**src/rtl/regfile_wb_pkg.sv**
```systemverilog
// regfile_wb_pkg: shared constants and the buffered write-entry type for regfile_writeback
package regfile_wb_pkg;
    localparam int AW_DEF = 5;
    localparam int DW_DEF = 32;
    localparam int REG_ZERO = 0;
    typedef struct packed {
        logic [AW_DEF-1:0] addr;
        logic [DW_DEF-1:0] data;
    } wb_entry_t;
endpackage

```
**src/rtl/regfile_writeback_if.sv**
```systemverilog
// regfile_writeback_if: LSU/ALU result handshakes, retire controls and register-file write port
interface regfile_writeback_if #(
    parameter int AW = 5,
    parameter int DW = 32
);
    logic            lsu_valid;
    logic            lsu_ready;
    logic [AW-1:0]   lsu_addr;
    logic [DW-1:0]   lsu_data;
    logic            alu_valid;
    logic            alu_ready;
    logic [AW-1:0]   alu_addr;
    logic [DW-1:0]   alu_data;
    logic            wb_stall;
    logic            flush;
    logic [AW-1:0]   write_addr;
    logic            write_enable;
    logic [DW-1:0]   data_in;
    logic [2**AW-1:0] pending;
    logic [31:0]     wr_count;
    modport slave (
        input  lsu_valid, lsu_addr, lsu_data, alu_valid, alu_addr, alu_data, wb_stall, flush,
        output lsu_ready, alu_ready, write_addr, write_enable, data_in, pending, wr_count
    );
    modport master (
        output lsu_valid, lsu_addr, lsu_data, alu_valid, alu_addr, alu_data, wb_stall, flush,
        input  lsu_ready, alu_ready, write_addr, write_enable, data_in, pending, wr_count
    );
endinterface

```
**src/rtl/wb_fifo.sv**
```systemverilog
// wb_fifo: generic DEPTH-entry synchronous FIFO with flush and a per-entry valid/contents view
module wb_fifo #(
    parameter int  DEPTH = 4,
    parameter type T = logic [7:0]
) (
    input  logic             clk,
    input  logic             rst,
    input  logic             i_push,
    input  logic             i_pop,
    input  logic             i_flush,
    input  T                 i_data,
    output T                 o_head,
    output logic             o_full,
    output logic             o_empty,
    output T                 o_entries [DEPTH],
    output logic [DEPTH-1:0] o_valid
);
    localparam int PW = $clog2(DEPTH);
    logic [PW-1:0] r_rd, r_wr;
    logic [PW:0]   r_cnt;
    T              r_mem [DEPTH];
    always_ff @(posedge clk) begin
        if (rst || i_flush) begin
            r_rd  <= '0;
            r_wr  <= '0;
            r_cnt <= '0;
        end else begin
            if (i_push) begin
                r_mem[r_wr] <= i_data;
                r_wr        <= r_wr + 1'b1;
            end
            if (i_pop) r_rd <= r_rd + 1'b1;
            r_cnt <= r_cnt + (PW+1)'(i_push) - (PW+1)'(i_pop);
        end
    end
    assign o_full    = r_cnt == (PW+1)'(DEPTH);
    assign o_empty   = r_cnt == '0;
    assign o_head    = o_empty ? '0 : r_mem[r_rd];
    assign o_entries = r_mem;
    // an entry is live when its distance from the read pointer is below the count
    always_comb begin
        o_valid = '0;
        for (int i = 0; i < DEPTH; i++) o_valid[i] = {1'b0, PW'(PW'(i) - r_rd)} < r_cnt;
    end
endmodule

```
**src/rtl/regfile_writeback.sv**
```systemverilog
// regfile_writeback: LSU/ALU result arbiter and buffered register-file write sequencer with RAW scoreboard
// Optional same-cycle bypass when the FIFO is empty: define REGFILE_WB_BYPASS_EN.
module regfile_writeback
    import regfile_wb_pkg::*;
#(
    parameter int DEPTH = 4,
    parameter int AW    = AW_DEF,
    parameter int DW    = DW_DEF
) (
    input logic clk,
    input logic rst,
    regfile_writeback_if.slave bus
);
    wb_entry_t        w_in, w_head;
    wb_entry_t        w_entries [DEPTH];
    logic [DEPTH-1:0] w_valid;
    logic [AW-1:0]    w_addr;
    logic [DW-1:0]    w_data;
    logic             w_full, w_empty, w_lsu_fire, w_fire, w_push, w_pop, w_byp;
    logic [2**AW-1:0] w_pending;
    logic [31:0]      r_wr_count;
    assign bus.lsu_ready = !w_full;
    assign bus.alu_ready = !w_full && !bus.lsu_valid;
    assign w_lsu_fire    = bus.lsu_valid && bus.lsu_ready;
    assign w_fire        = w_lsu_fire || (bus.alu_valid && bus.alu_ready);
    assign w_addr        = w_lsu_fire ? bus.lsu_addr : bus.alu_addr;
    assign w_data        = w_lsu_fire ? bus.lsu_data : bus.alu_data;
    assign w_in          = '{addr: w_addr, data: w_data};
`ifdef REGFILE_WB_BYPASS_EN
    assign w_byp = w_fire && w_addr != AW'(REG_ZERO) && w_empty && !bus.wb_stall && !bus.flush && !rst;
`else
    assign w_byp = 1'b0;
`endif
    // x0 results complete the handshake but are dropped here
    assign w_push = w_fire && w_addr != AW'(REG_ZERO) && !w_byp;
    assign w_pop  = !w_empty && !bus.wb_stall && !bus.flush && !rst;
    wb_fifo #(.DEPTH(DEPTH), .T(wb_entry_t)) u_fifo (
        .clk      (clk),
        .rst      (rst),
        .i_push   (w_push),
        .i_pop    (w_pop),
        .i_flush  (bus.flush),
        .i_data   (w_in),
        .o_head   (w_head),
        .o_full   (w_full),
        .o_empty  (w_empty),
        .o_entries(w_entries),
        .o_valid  (w_valid)
    );
    assign bus.write_enable = w_pop || w_byp;
    assign bus.write_addr   = w_byp ? w_in.addr : w_head.addr;
    assign bus.data_in      = w_byp ? w_in.data : w_head.data;
    always_comb begin
        w_pending = '0;
        for (int i = 0; i < DEPTH; i++) if (w_valid[i]) w_pending[w_entries[i].addr] = 1'b1;
    end
    assign bus.pending = w_pending;
    always_ff @(posedge clk) begin
        if (rst) r_wr_count <= '0;
        else     r_wr_count <= r_wr_count + 32'(bus.write_enable);
    end
    assign bus.wr_count = r_wr_count;
endmodule

```
**src/flat_wrapper.sv**
```systemverilog
// flat-port wrapper written by rule: the top's interface ports become plain ports
module regfile_writeback_flat import regfile_wb_pkg::*;
#(
    parameter int DEPTH = 4,
    parameter int AW    = AW_DEF,
    parameter int DW    = DW_DEF
)
  (clk, rst, bus_lsu_valid, bus_lsu_addr, bus_lsu_data, bus_alu_valid, bus_alu_addr, bus_alu_data, bus_wb_stall, bus_flush, bus_lsu_ready, bus_alu_ready, bus_write_addr, bus_write_enable, bus_data_in, bus_pending, bus_wr_count);
  regfile_writeback_if #(.AW(AW), .DW(DW)) bus_i ();
  input logic clk;
  input logic rst;
  input wire logic [$bits(bus_i.lsu_valid)-1:0] bus_lsu_valid;
  input wire logic [$bits(bus_i.lsu_addr)-1:0] bus_lsu_addr;
  input wire logic [$bits(bus_i.lsu_data)-1:0] bus_lsu_data;
  input wire logic [$bits(bus_i.alu_valid)-1:0] bus_alu_valid;
  input wire logic [$bits(bus_i.alu_addr)-1:0] bus_alu_addr;
  input wire logic [$bits(bus_i.alu_data)-1:0] bus_alu_data;
  input wire logic [$bits(bus_i.wb_stall)-1:0] bus_wb_stall;
  input wire logic [$bits(bus_i.flush)-1:0] bus_flush;
  output wire logic [$bits(bus_i.lsu_ready)-1:0] bus_lsu_ready;
  output wire logic [$bits(bus_i.alu_ready)-1:0] bus_alu_ready;
  output wire logic [$bits(bus_i.write_addr)-1:0] bus_write_addr;
  output wire logic [$bits(bus_i.write_enable)-1:0] bus_write_enable;
  output wire logic [$bits(bus_i.data_in)-1:0] bus_data_in;
  output wire logic [$bits(bus_i.pending)-1:0] bus_pending;
  output wire logic [$bits(bus_i.wr_count)-1:0] bus_wr_count;
  assign bus_i.lsu_valid = bus_lsu_valid;
  assign bus_i.lsu_addr = bus_lsu_addr;
  assign bus_i.lsu_data = bus_lsu_data;
  assign bus_i.alu_valid = bus_alu_valid;
  assign bus_i.alu_addr = bus_alu_addr;
  assign bus_i.alu_data = bus_alu_data;
  assign bus_i.wb_stall = bus_wb_stall;
  assign bus_i.flush = bus_flush;
  assign bus_lsu_ready = bus_i.lsu_ready;
  assign bus_alu_ready = bus_i.alu_ready;
  assign bus_write_addr = bus_i.write_addr;
  assign bus_write_enable = bus_i.write_enable;
  assign bus_data_in = bus_i.data_in;
  assign bus_pending = bus_i.pending;
  assign bus_wr_count = bus_i.wr_count;
  regfile_writeback #(.DEPTH(DEPTH), .AW(AW), .DW(DW)) u_core (.clk(clk), .rst(rst), .bus(bus_i));
endmodule
```
**config.mk**
```make
export PLATFORM = asap7
export DESIGN_NAME = regfile_writeback_flat
export DESIGN_NICKNAME = d
export VERILOG_FILES = /design/src/rtl/regfile_wb_pkg.sv /design/src/rtl/regfile_writeback_if.sv /design/src/rtl/wb_fifo.sv /design/src/rtl/regfile_writeback.sv /design/src/flat_wrapper.sv
export SDC_FILE = /design/constraint.sdc
export NUM_CORES = 1
export LEC_CHECK = 0
export BUFFER_PORTS_ARGS = -buffer_cell BUFx2_ASAP7_75t_R
export CORE_MARGIN = 1.5
export CORE_UTILIZATION = 60
export CORNER = BC
export CTS_BUF_LIST = BUFx16f_ASAP7_75t_R
export DETAILED_ROUTE_END_ITERATION = 16
export PLACE_DENSITY_LB_ADDON = 0.3
export RECOVER_POWER = 25
export SLEW_MARGIN = 5
export SYNTH_ARGS = -nofsm -noshare
export SYNTH_HDL_FRONTEND = slang
export SYNTH_HIERARCHICAL = 1
export SYNTH_MINIMUM_KEEP_SIZE = 0
export SYNTH_SLANG_ARGS = --single-unit
export TNS_END_PERCENT = 50
```
**constraint.sdc**
```tcl
# times in ps, capacitances in fF
create_clock -name clk -period 1095 [get_ports clk]
set_input_delay 54.75 -clock clk [delete_from_list [all_inputs] [get_ports clk]]
set_output_delay 54.75 -clock clk [all_outputs]
set_load 0.5 [all_outputs]
```
==> results_dict.tcl, run 1 <==
set metrics [dict create \
    cp_max_fo 44 \
    worst_ep_required_time_ps 1135 \
    antenna_left 0 \
    cts_hold_buf 0 \
    ctsRootBufferMaster "BUFx16f" \
    globalplace.congestion 0.5909 \
    die_w_um 19.17 \
    maxCapViolCount 0 \
    period_share_pct 66.62 \
    cts.sinks 187 \
    firstDrtPassIters 4 \
    clk_pin_slew_ps 15 \
    first_global_vias 11630 \
    synth-seq-cells 187 \
    yosys.area.top_type "DFFHQNx1" \
    syn-cell-area_um2 156.8 \
    seq_area_frac_synth_pct 34.77 \
    clk_latency_ps 49 \
    synth.avg_cell_area_um2 0.1177 \
    cts_buffer_depth 2 \
    power.total_uw 872.4 \
    rows 59 \
    power_density_nw_per_um2 5035 \
    nets 1504 \
    yosysMostFrequentCell "INVx1" \
    rsz0062_at_grt "no" \
    diodes 0 \
    final_max_slew_viol_count 0 \
    fmax_mhz 1371 \
    critical_path.top_delay_family "simple AND/OR/NAND/NOR gates" \
    io_pins 184 \
    cp_slowest_cell "NOR2x1" \
    cp-start-kind "flop" \
    drive_gt1_share_pct 32.45 \
    crit_arrival_ps 770 \
    syn_inst 1332 \
    slew_headroom_pct 24.59 \
    hold_violations 0 \
    synth_fp_nets 1413 \
    crit_path_end_kind "flop" \
    h-tree-depth 4 \
    synth_ff_type "DFFHQNx1" \
    outcome "finished, final reports clean" \
    fin_tns_setup_ps 0 \
    areaGrowthSynthToFinish_pct 10.49 \
    synth_area_leaders "DFFHQNx1 35%, OA21x2 7.7%, AO21x1 5.9%" \
    die_area_um2 367.3 \
    synth_top_area_share_pct 34.77 \
    wire_per_inst_um 2.417 \
    viasPerCell 8.261 \
    drcViolationCount 0 \
    async_flop_share_pct 0 \
    setup_viol 0 \
    tightest_slew_ps 241.3 \
    vias 12840 \
    ir_worst_vdd_uv 2644 \
    ctsResizeCount 0 \
    yosys-top-cells-count "210 x INVx1, 187 x DFFHQNx1, 119 x OA21x2, 105 x AO21x1, 103 x AND3x1" \
    wl_m4_um 511 \
    drt_wl_total_um 3756 \
    leakagePower_uw 0.1115 \
    io_buffers 183 \
    grt_max_degree 82 \
    dp_hpwl_um 2450 \
    hp-class "primary input to flop" \
    crit_path_cell_trace "AND2x2 > AND2x2 > INVx1 > NAND2x1 > AO21x1 > OR5x1 > OA21x2 > NAND2x2 > NOR2x1 > OA21x2" \
    die_y_um 19.17 \
    cts_tree "built" \
    grt_pass1_wl_um 5849 \
    numCtsBuffers 17 \
    initial_core_util_pct 60.97 \
    ys_types 35 \
    wl_m2_um 1332 \
    critPathMaxStageDelay_ps 123 \
    fin_crit_ps 729.4 \
    core-area_um2 257.2 \
    worstSetupPathType "flop to flop" \
    track_usage_pct 11.99 \
    drt_first_iter_violations 353 \
    synth_warnings 34 \
    cp.buffers_inverters 1 \
    route.m3.wl_um 1797 \
    gr-total-overflow 0 \
    cts_setup_buffers 0 \
    skew_ps 7.177 \
]
-- stage by stage --
stage	cells	instance area [µm²]	hold slack [ps]	util [%]	setup slack [ps]
5_1_grt	1554	173.3	21.93	67.37	347.3
3_5_place_dp	1522	164.8	39.25	64.06	388.7
4_1_cts	1554	173.3	23.07	67.38	391.0
6_report	1554	173.3	24.71	67.37	365.6
2_1_floorplan	1332	156.8	37.57	-	730.1
3_3_place_gp	1521	164.4	38.95	63.93	399.1
-- logic make-up (layout without fill, tap and decap cells) --
| group | count (synthesis) | in the layout | synth area share [%] |
|---|---|---|---|
| buf+inv | 324 | 428 | 11.87 |
| fa+ha+maj | 3 | 3 | 0.2975 |
| compound gates | 393 | 393 | 27.10 |
| flops | 187 | 187 | 34.77 |
| simple gates | 415 | 415 | 24.93 |
| xor+xnor | 10 | 10 | 1.023 |
-- area by class of cell --
| class | instances | area [µm²] |
|---|---|---|
| Timing Repair Buffer | 185 | 13.75 |
| Tap cell | 118 | 3.441 |
| Clock buffer | 19 | 6.094 |
| Fill cell | 1384 | 83.94 |
| Inverter | 211 | 9.244 |
| Multi-Input combinational cell | 821 | 83.72 |
| Clock inverter | 13 | 2.449 |
| Sequential cell | 187 | 54.57 |
-- flip-flops by register name, summed over array words and instances (netlist names) --
signal,cells
u_core/u_fifo/o_entries,148
u_core/bus.wr_count,32
u_core/u_fifo/r_cnt,3
u_core/u_fifo/r_rd,2
u_core/u_fifo/r_wr,2
-- worst register-to-register path, delay by kind of cell, from the launching register on --
kind / cells / stage delay [ps]
AO/OA/AOI/OAI: 3 / 155
AND/OR/NAND/NOR: 6 / 420
flip-flops: 1 / 58
buffers and inverters: 1 / 90
-- final timing paths --
kind                                                    startpoint                               endpoint  slack [ps]  depth (start not counted)
worst min-delay path                                           rst     u_core/bus.wr_count[27]$_SDFF_PP0_          25                          2
worst min register to register  u_core/bus.wr_count[25]$_SDFF_PP0_     u_core/bus.wr_count[25]$_SDFF_PP0_          40                          1
worst max register to register   u_core/u_fifo/r_cnt[1]$_SDFF_PP0_  u_core/u_fifo/o_entries[74]$_DFFE_PP_         366                         10
worst max-delay path             u_core/u_fifo/r_cnt[1]$_SDFF_PP0_  u_core/u_fifo/o_entries[74]$_DFFE_PP_         366                         10
-- cell usage in the layout (no fill, tap or decap), types with 2 or more instances in the layout --
cell,netlist,routed
OAI21x1,10,10
INVx2,1,3
XNOR2x2,10,10
OA21x2,119,119
INVx1,210,211
AO21x2,10,10
OR4x1,51,51
MAJx2,2,2
DFFHQNx1,187,185
BUFx2,79,183
BUFx16f,0,20
NOR2x1,8,7
INVx6,0,2
AND5x1,37,37
AOI211x1,3,3
AO221x1,33,33
AO21x1,105,105
AOI21x1,4,4
OA211x2,77,77
OR4x2,2,2
CKINVDCx5p33,0,3
OR2x2,8,8
AND3x1,103,103
AND4x1,38,38
AO22x1,32,32
AND2x2,13,13
OR5x1,5,5
OR3x1,53,54
NAND2x1,91,91
INVx8,0,2
-- where the power goes --
group	switching [µW]	total, µW	internal (µW)
sequential	27.1	369	342
combinational	104	211	106
clock	125	293	168
-- per-layer routing --
metal	GRT usage (%)	vias to the layer above	part of all wire, %
M1	-	4903	-
M2	27.64	6711	35
M3	24.09	1089	48
M4	3.955	134	14
M5	2.641	0	3.1
M6	0	0	0
M7	0	-	0
(Power assumes the default switching activity.)
==> inputs of run 2 (changes only) <==
--- a/config.mk
+++ b/config.mk
@@ -7,7 +7,7 @@
 export LEC_CHECK = 0
 export BUFFER_PORTS_ARGS = -buffer_cell BUFx2_ASAP7_75t_R
 export CORE_MARGIN = 1.5
-export CORE_UTILIZATION = 60
+export CORE_UTILIZATION = 58
 export CORNER = BC
 export CTS_BUF_LIST = BUFx16f_ASAP7_75t_R
 export DETAILED_ROUTE_END_ITERATION = 16
==> constraint.sdc (replaced) <==
# times in ps, capacitances in fF
create_clock -name clk -period 730 [get_ports clk]
set_input_delay 36.5 -clock clk [delete_from_list [all_inputs] [get_ports clk]]
set_output_delay 36.5 -clock clk [all_outputs]
set_load 0.5 [all_outputs]
==> results_dict.tcl, run 2 (synthesized netlist as in run 1, its figures left out) <==
set metrics [dict create \
    drcViolationCount 0 \
    n_fill_cell 1476 \
    die_w_um 19.44 \
    diodes 0 \
    worstSetupStartpoint "u_core/u_fifo/r_cnt[1]$_SDFF_PP0_" \
    cts_buffer_depth 2 \
    slew_headroom_pct 21.57 \
    fmax_mhz 1690 \
    layout_common_cells "210 x INVx1, 185 x BUFx2, 185 x DFFHQNx1" \
    cts.sinks 187 \
    leakagePower_uw 0.1106 \
    dp_hpwl_um 2454 \
    rr_worst_depth 11 \
    first_global_vias 11580 \
    firstDrtPassIters 4 \
    clk_pin_slew_ps 13 \
    grt_max_degree 90 \
    h-tree-depth 4 \
    hp-class "primary input to flop" \
    fin_crit_ps 591.8 \
    cp-start-kind "flop" \
    areaGrowthSynthToFinish_pct 10.29 \
    tightest_slew_ps 251.0 \
    rsz0062_at_grt "no" \
    fin_tns_setup_ps 0 \
    numCtsBuffers 17 \
    globalplace.congestion 0.5931 \
    track_usage_pct 11.59 \
    hold_violations 0 \
    cts_setup_buffers 0 \
    ctsResizeCount 0 \
    gr-total-overflow 0 \
    nets 1506 \
    grt_pass1_wl_um 5884 \
    initial_core_util_pct 58.97 \
    clk_latency_ps 49 \
    cp_max_fo 44 \
    power_density_nw_per_um2 7496 \
    outcome "finished, final reports clean" \
    vias 12880 \
    drt_first_iter_violations 314 \
    rr_endpoint "u_core/u_fifo/o_entries[103]$_DFFE_PP_" \
    antenna_left 0 \
    io_pins 184 \
    wire_per_inst_um 2.442 \
    cts_tree "built" \
    placed_area_um2 164.8 \
    rows 60 \
    period_share_pct 81.06 \
    largest_register_ffs 148 \
    final_cell_area_um2 173.0 \
    r2r-start "u_core/u_fifo/r_cnt[1]$_SDFF_PP0_" \
    crit_arrival_ps 634 \
    die_y_um 19.44 \
    ir_worst_vdd_uv 3973 \
    rrSetupSlack_ps 138 \
    final_max_slew_viol_count 0 \
    viasPerCell 8.267 \
    drt_wl_total_um 3804 \
    worst_ep_required_time_ps 772 \
    die_area_um2 378.0 \
    final_common_cell "INVx1" \
    worstSetupPathType "flop to flop" \
    drive_gt1_share_pct 32.61 \
    core-area_um2 265.9 \
    cts_hold_buf 0 \
    skew_ps 5.618 \
    crit_path_end "u_core/u_fifo/o_entries[103]$_DFFE_PP_" \
    ctsRootBufferMaster "BUFx16f" \
    crit_path_end_kind "flop" \
    setup_viol 0 \
    io_buffers 183 \
    maxCapViolCount 0 \
]
[run 2: cell types whose count changed in the layout (fill, tap and decap cells not counted)]
cell | before | now
BUFx16f | 20 | 18
BUFx2 | 183 | 185
BUFx3 | 1 | 2
CKINVDCx10 | 1 | 0
CKINVDCx5p33 | 3 | 1
CKINVDCx6p67 | 1 | 2
CKINVDCx8 | 0 | 2
INVx1 | 211 | 210
INVx2 | 3 | 4
INVx5 | 1 | 3
INVx8 | 2 | 1
OR3x2 | 1 | 2
OR3x4 | 1 | 0
[run 2: worst min-delay path by stage]
stage                                        from                                 end  cells after the start
3_3_place_gp   u_core/bus.wr_count[25]$_SDFF_PP0_  u_core/bus.wr_count[25]$_SDFF_PP0_                      1
3_5_place_dp   u_core/bus.wr_count[25]$_SDFF_PP0_  u_core/bus.wr_count[25]$_SDFF_PP0_                      1
4_1_cts                                       rst  u_core/bus.wr_count[27]$_SDFF_PP0_                      2
5_1_grt                                       rst  u_core/bus.wr_count[27]$_SDFF_PP0_                      2
2_1_floorplan                                 rst  u_core/bus.wr_count[16]$_SDFF_PP0_                      1
6_report                                      rst  u_core/bus.wr_count[27]$_SDFF_PP0_                      2
[run 2: cell type report]
cell class | instances | area (µm²) | area share [%]
timing repair buffer | 187 | 13.66 | 7.899
inverter | 211 | 9.244 | 5.344
multi-input combinational | 821 | 83.69 | 48.39
clock buffer | 18 | 5.774 | 3.338
clock inverter | 14 | 2.522 | 1.458
sequential | 187 | 54.57 | 31.55
tap | 120 | 3.499 | 2.023
[run 2: per-layer routing]
layer | part of all wire (%) | track usage, % | up-vias | wire, µm
M7 | 0 | 0 | - | 0
M6 | 0 | 0 | 0 | 0
M5 | 3.8 | 3.099 | 0 | 143
M4 | 12 | 3.246 | 137 | 447
M3 | 48 | 23.58 | 1040 | 1830
M2 | 36 | 26.42 | 6796 | 1383
M1 | - | - | 4907 | -
[run 2: per-stage QoR]
step                      cells  hold slack, ps  worst slack [ps]  total power, µW  utilization (%)
final                      1558           5.251             138.2             1297            65.04
after global placement     1526           38.76             170.4            870.8            61.95
after CTS                  1558           3.801             169.8             1294            65.07
after floorplan            1332           31.76             365.1            829.0                -
after detailed placement   1526           39.03             165.0            875.8            61.95
after global routing       1558           6.112             128.2             1326            65.04
[run 2: worst max-delay path, cell delays in order (launching register included)]
cell      delay, ps
DFFHQNx1         57
AND2x2           28
AND2x2           17
INVx1             6
BUFx2            50
NAND2x1          33
AO21x1           32
OR5x1            29
OA21x2           56
NAND2x2          80
NOR2x1          130
OA21x2           45
[run 2: power breakdown]
part | internal (µW) | switching, µW
logic | 160 | 155
registers | 512 | 40.6
clock network | 242 | 187
total | 914 | 383
==> inputs of run 3 (changes only) <==
==> constraint.sdc (replaced) <==
# times in ps, capacitances in fF
create_clock -name clk -period 560 [get_ports clk]
set_input_delay 28 -clock clk [delete_from_list [all_inputs] [get_ports clk]]
set_output_delay 28 -clock clk [all_outputs]
set_load 0.5 [all_outputs]
==> results_dict.tcl, run 3 (synthesized netlist as in run 1, its figures left out) <==
set metrics [dict create \
    outcome "finished, final reports clean" \
    maxCapViolCount 0 \
    cts_tree "built" \
    hold_start "bus_wb_stall" \
    rrSetupSlack_ps 77 \
    drt_first_iter_violations 387 \
    rsz0062_at_grt "no" \
    switching_share_pct 30.31 \
    grt_pass1_wl_um 6039 \
    hp-class "primary input to flop" \
    rows 60 \
    cp_max_fo 39 \
    final_common_cell "INVx1" \
    crit_path_cell_trace "AND2x2 > AND2x2 > INVx1 > BUFx2 > AND3x1 > AO21x1 > OR5x1 > OA21x2 > BUFx3 > INVx2 > OR4x1 > AO21x2" \
    numCtsBuffers 17 \
    areaGrowthSynthToFinish_pct 11.31 \
    cts_buffer_depth 2 \
    setup_slack_ps 77.18 \
    comb_power_share_pct 24.8 \
    layout_common_cells "212 x INVx1, 186 x BUFx2, 185 x DFFHQNx1" \
    cp-start-kind "flop" \
    slew_headroom_pct 28.98 \
    fin_crit_ps 482.8 \
    drcViolationCount 0 \
    die_w_um 19.44 \
    first_global_vias 11720 \
    track_usage_pct 11.92 \
    largest_register_ffs 148 \
    gr-total-overflow 0 \
    path_common_cell "AND2x2" \
    pwr-share-seq_pct 42.3 \
    io_pins 184 \
    critical_path.top_delay_family "simple AND/OR/NAND/NOR gates" \
    min_to "u_core/bus.wr_count[0]$_SDFF_PP0_" \
    p_int_uw 1179 \
    initial_core_util_pct 58.97 \
    fmax_mhz 2071 \
    core-area_um2 265.9 \
    final_max_slew_viol_count 0 \
    crit_arrival_ps 527 \
    power_density_nw_per_um2 9693 \
    die_y_um 19.44 \
    cts.sinks 187 \
    net-switching-power_uw 512.9 \
    die_area_um2 378.0 \
    period_share_pct 86.22 \
    drive_gt1_share_pct 33.03 \
    antenna_left 0 \
    leakagePower_uw 0.1120 \
    wire_per_inst_um 2.487 \
    ir_worst_vdd_uv 5936 \
    viasPerCell 8.356 \
    h-tree-depth 4 \
    grt_max_degree 95 \
    vias 13120 \
    worst_ep_required_time_ps 604 \
    cp.buffers_inverters 4 \
    crit_path_end_kind "flop" \
    clk_pin_slew_ps 11 \
    globalplace.congestion 0.5903 \
    clock_power_share_pct 33.0 \
    fin_tns_setup_ps 0 \
    skew_ps 5.265 \
    io_buffers 183 \
    ctsResizeCount 0 \
    rr_endpoint "u_core/u_fifo/o_entries[43]$_DFFE_PP_" \
    drt_wl_total_um 3904 \
    critPathMaxStageDelay_ps 104 \
    ctsRootBufferMaster "BUFx16f" \
    cp_slowest_cell "OR4x1" \
    clk_latency_ps 47 \
    pre_cts_ws_ps 100.5 \
    r2r-start "u_core/u_fifo/r_cnt[1]$_SDFF_PP0_" \
    tightest_slew_ps 227.3 \
    firstDrtPassIters 4 \
    setup_viol 0 \
    hold_violations 0 \
    diodes 0 \
    worstSetupPathType "flop to flop" \
    holdPathStages 4 \
    nets 1518 \
    rr_worst_depth 12 \
    dp_hpwl_um 2483 \
]
==> run 3: cell count changes in the layout (fill, tap and decap cells not counted), sizes merged <==
cell     change
INV          -2
CKINVDC      +3
BUF         +11
==> run 3: per-layer routing <==
metal	global-route usage (%)	wire, µm
M5	2.682	128
M2	27.95	1386
M4	3.408	520
M6	0	4
M7	0	0
M3	23.94	1865
==> run 3: worst max path at each step <==
stage | start | endpoint | cells past startpoint
6_report | u_core/u_fifo/r_cnt[1]$_SDFF_PP0_ | u_core/u_fifo/o_entries[43]$_DFFE_PP_ | 12
3_3_place_gp | u_core/u_fifo/r_cnt[1]$_SDFF_PP0_ | u_core/u_fifo/o_entries[46]$_DFFE_PP_ | 12
3_5_place_dp | u_core/u_fifo/r_cnt[1]$_SDFF_PP0_ | u_core/u_fifo/o_entries[45]$_DFFE_PP_ | 12
5_1_grt | u_core/u_fifo/r_cnt[1]$_SDFF_PP0_ | u_core/u_fifo/o_entries[43]$_DFFE_PP_ | 12
4_1_cts | u_core/u_fifo/r_cnt[1]$_SDFF_PP0_ | u_core/u_fifo/o_entries[42]$_DFFE_PP_ | 12
2_1_floorplan | u_core/u_fifo/r_cnt[1]$_SDFF_PP0_ | u_core/u_fifo/r_cnt[2]$_SDFF_PP0_ | 16
==> run 3: timing repair <==
item                                   CTS  global route
endpoints found under the hold margin    3             0
setup buffers                            0             0
hold buffers                             1             0
==> run 3: metrics by stage <==
step	util (%)	hold WS [ps]	power, µW	cells	cell area (µm²)
4_1_cts	65.66	4.617	1688	1570	174.6
3_5_place_dp	62.34	39.34	1143	1537	165.8
2_1_floorplan	-	23.26	1081	1332	156.8
3_3_place_gp	62.34	38.80	1138	1537	165.8
6_report	65.64	9.847	1692	1570	174.6
5_1_grt	65.64	6.682	1729	1570	174.6
==> run 3: worst register-to-register path: cells and delay by family, from the launching register on <==
| kind | cells | stage delay [ps] |
|---|---|---|
| simple gates | 5 | 208 |
| buf+inv | 4 | 116 |
| flops | 1 | 57 |
| compound gates | 3 | 99 |
==> run 3: cell type report <==
cell class | count | area, µm²
tap | 120 | 3.499
timing repair buffer | 199 | 14.76
clock inverter | 15 | 3.310
fill | 1472 | 91.39
inverter | 211 | 9.244
clock buffer | 17 | 5.453
multi-input combinational | 821 | 83.72
sequential | 187 | 54.57
==> run 3: power by group through the flow <==
stage                     registers (µW)  logic, µW  clock network (µW)
after floorplan                      725        356                   0
after global placement               730        408                   0
after detailed placement             731        412                   0
after CTS                            716        415                 558
after global routing                 719        437                 573
final                                715        419                 558
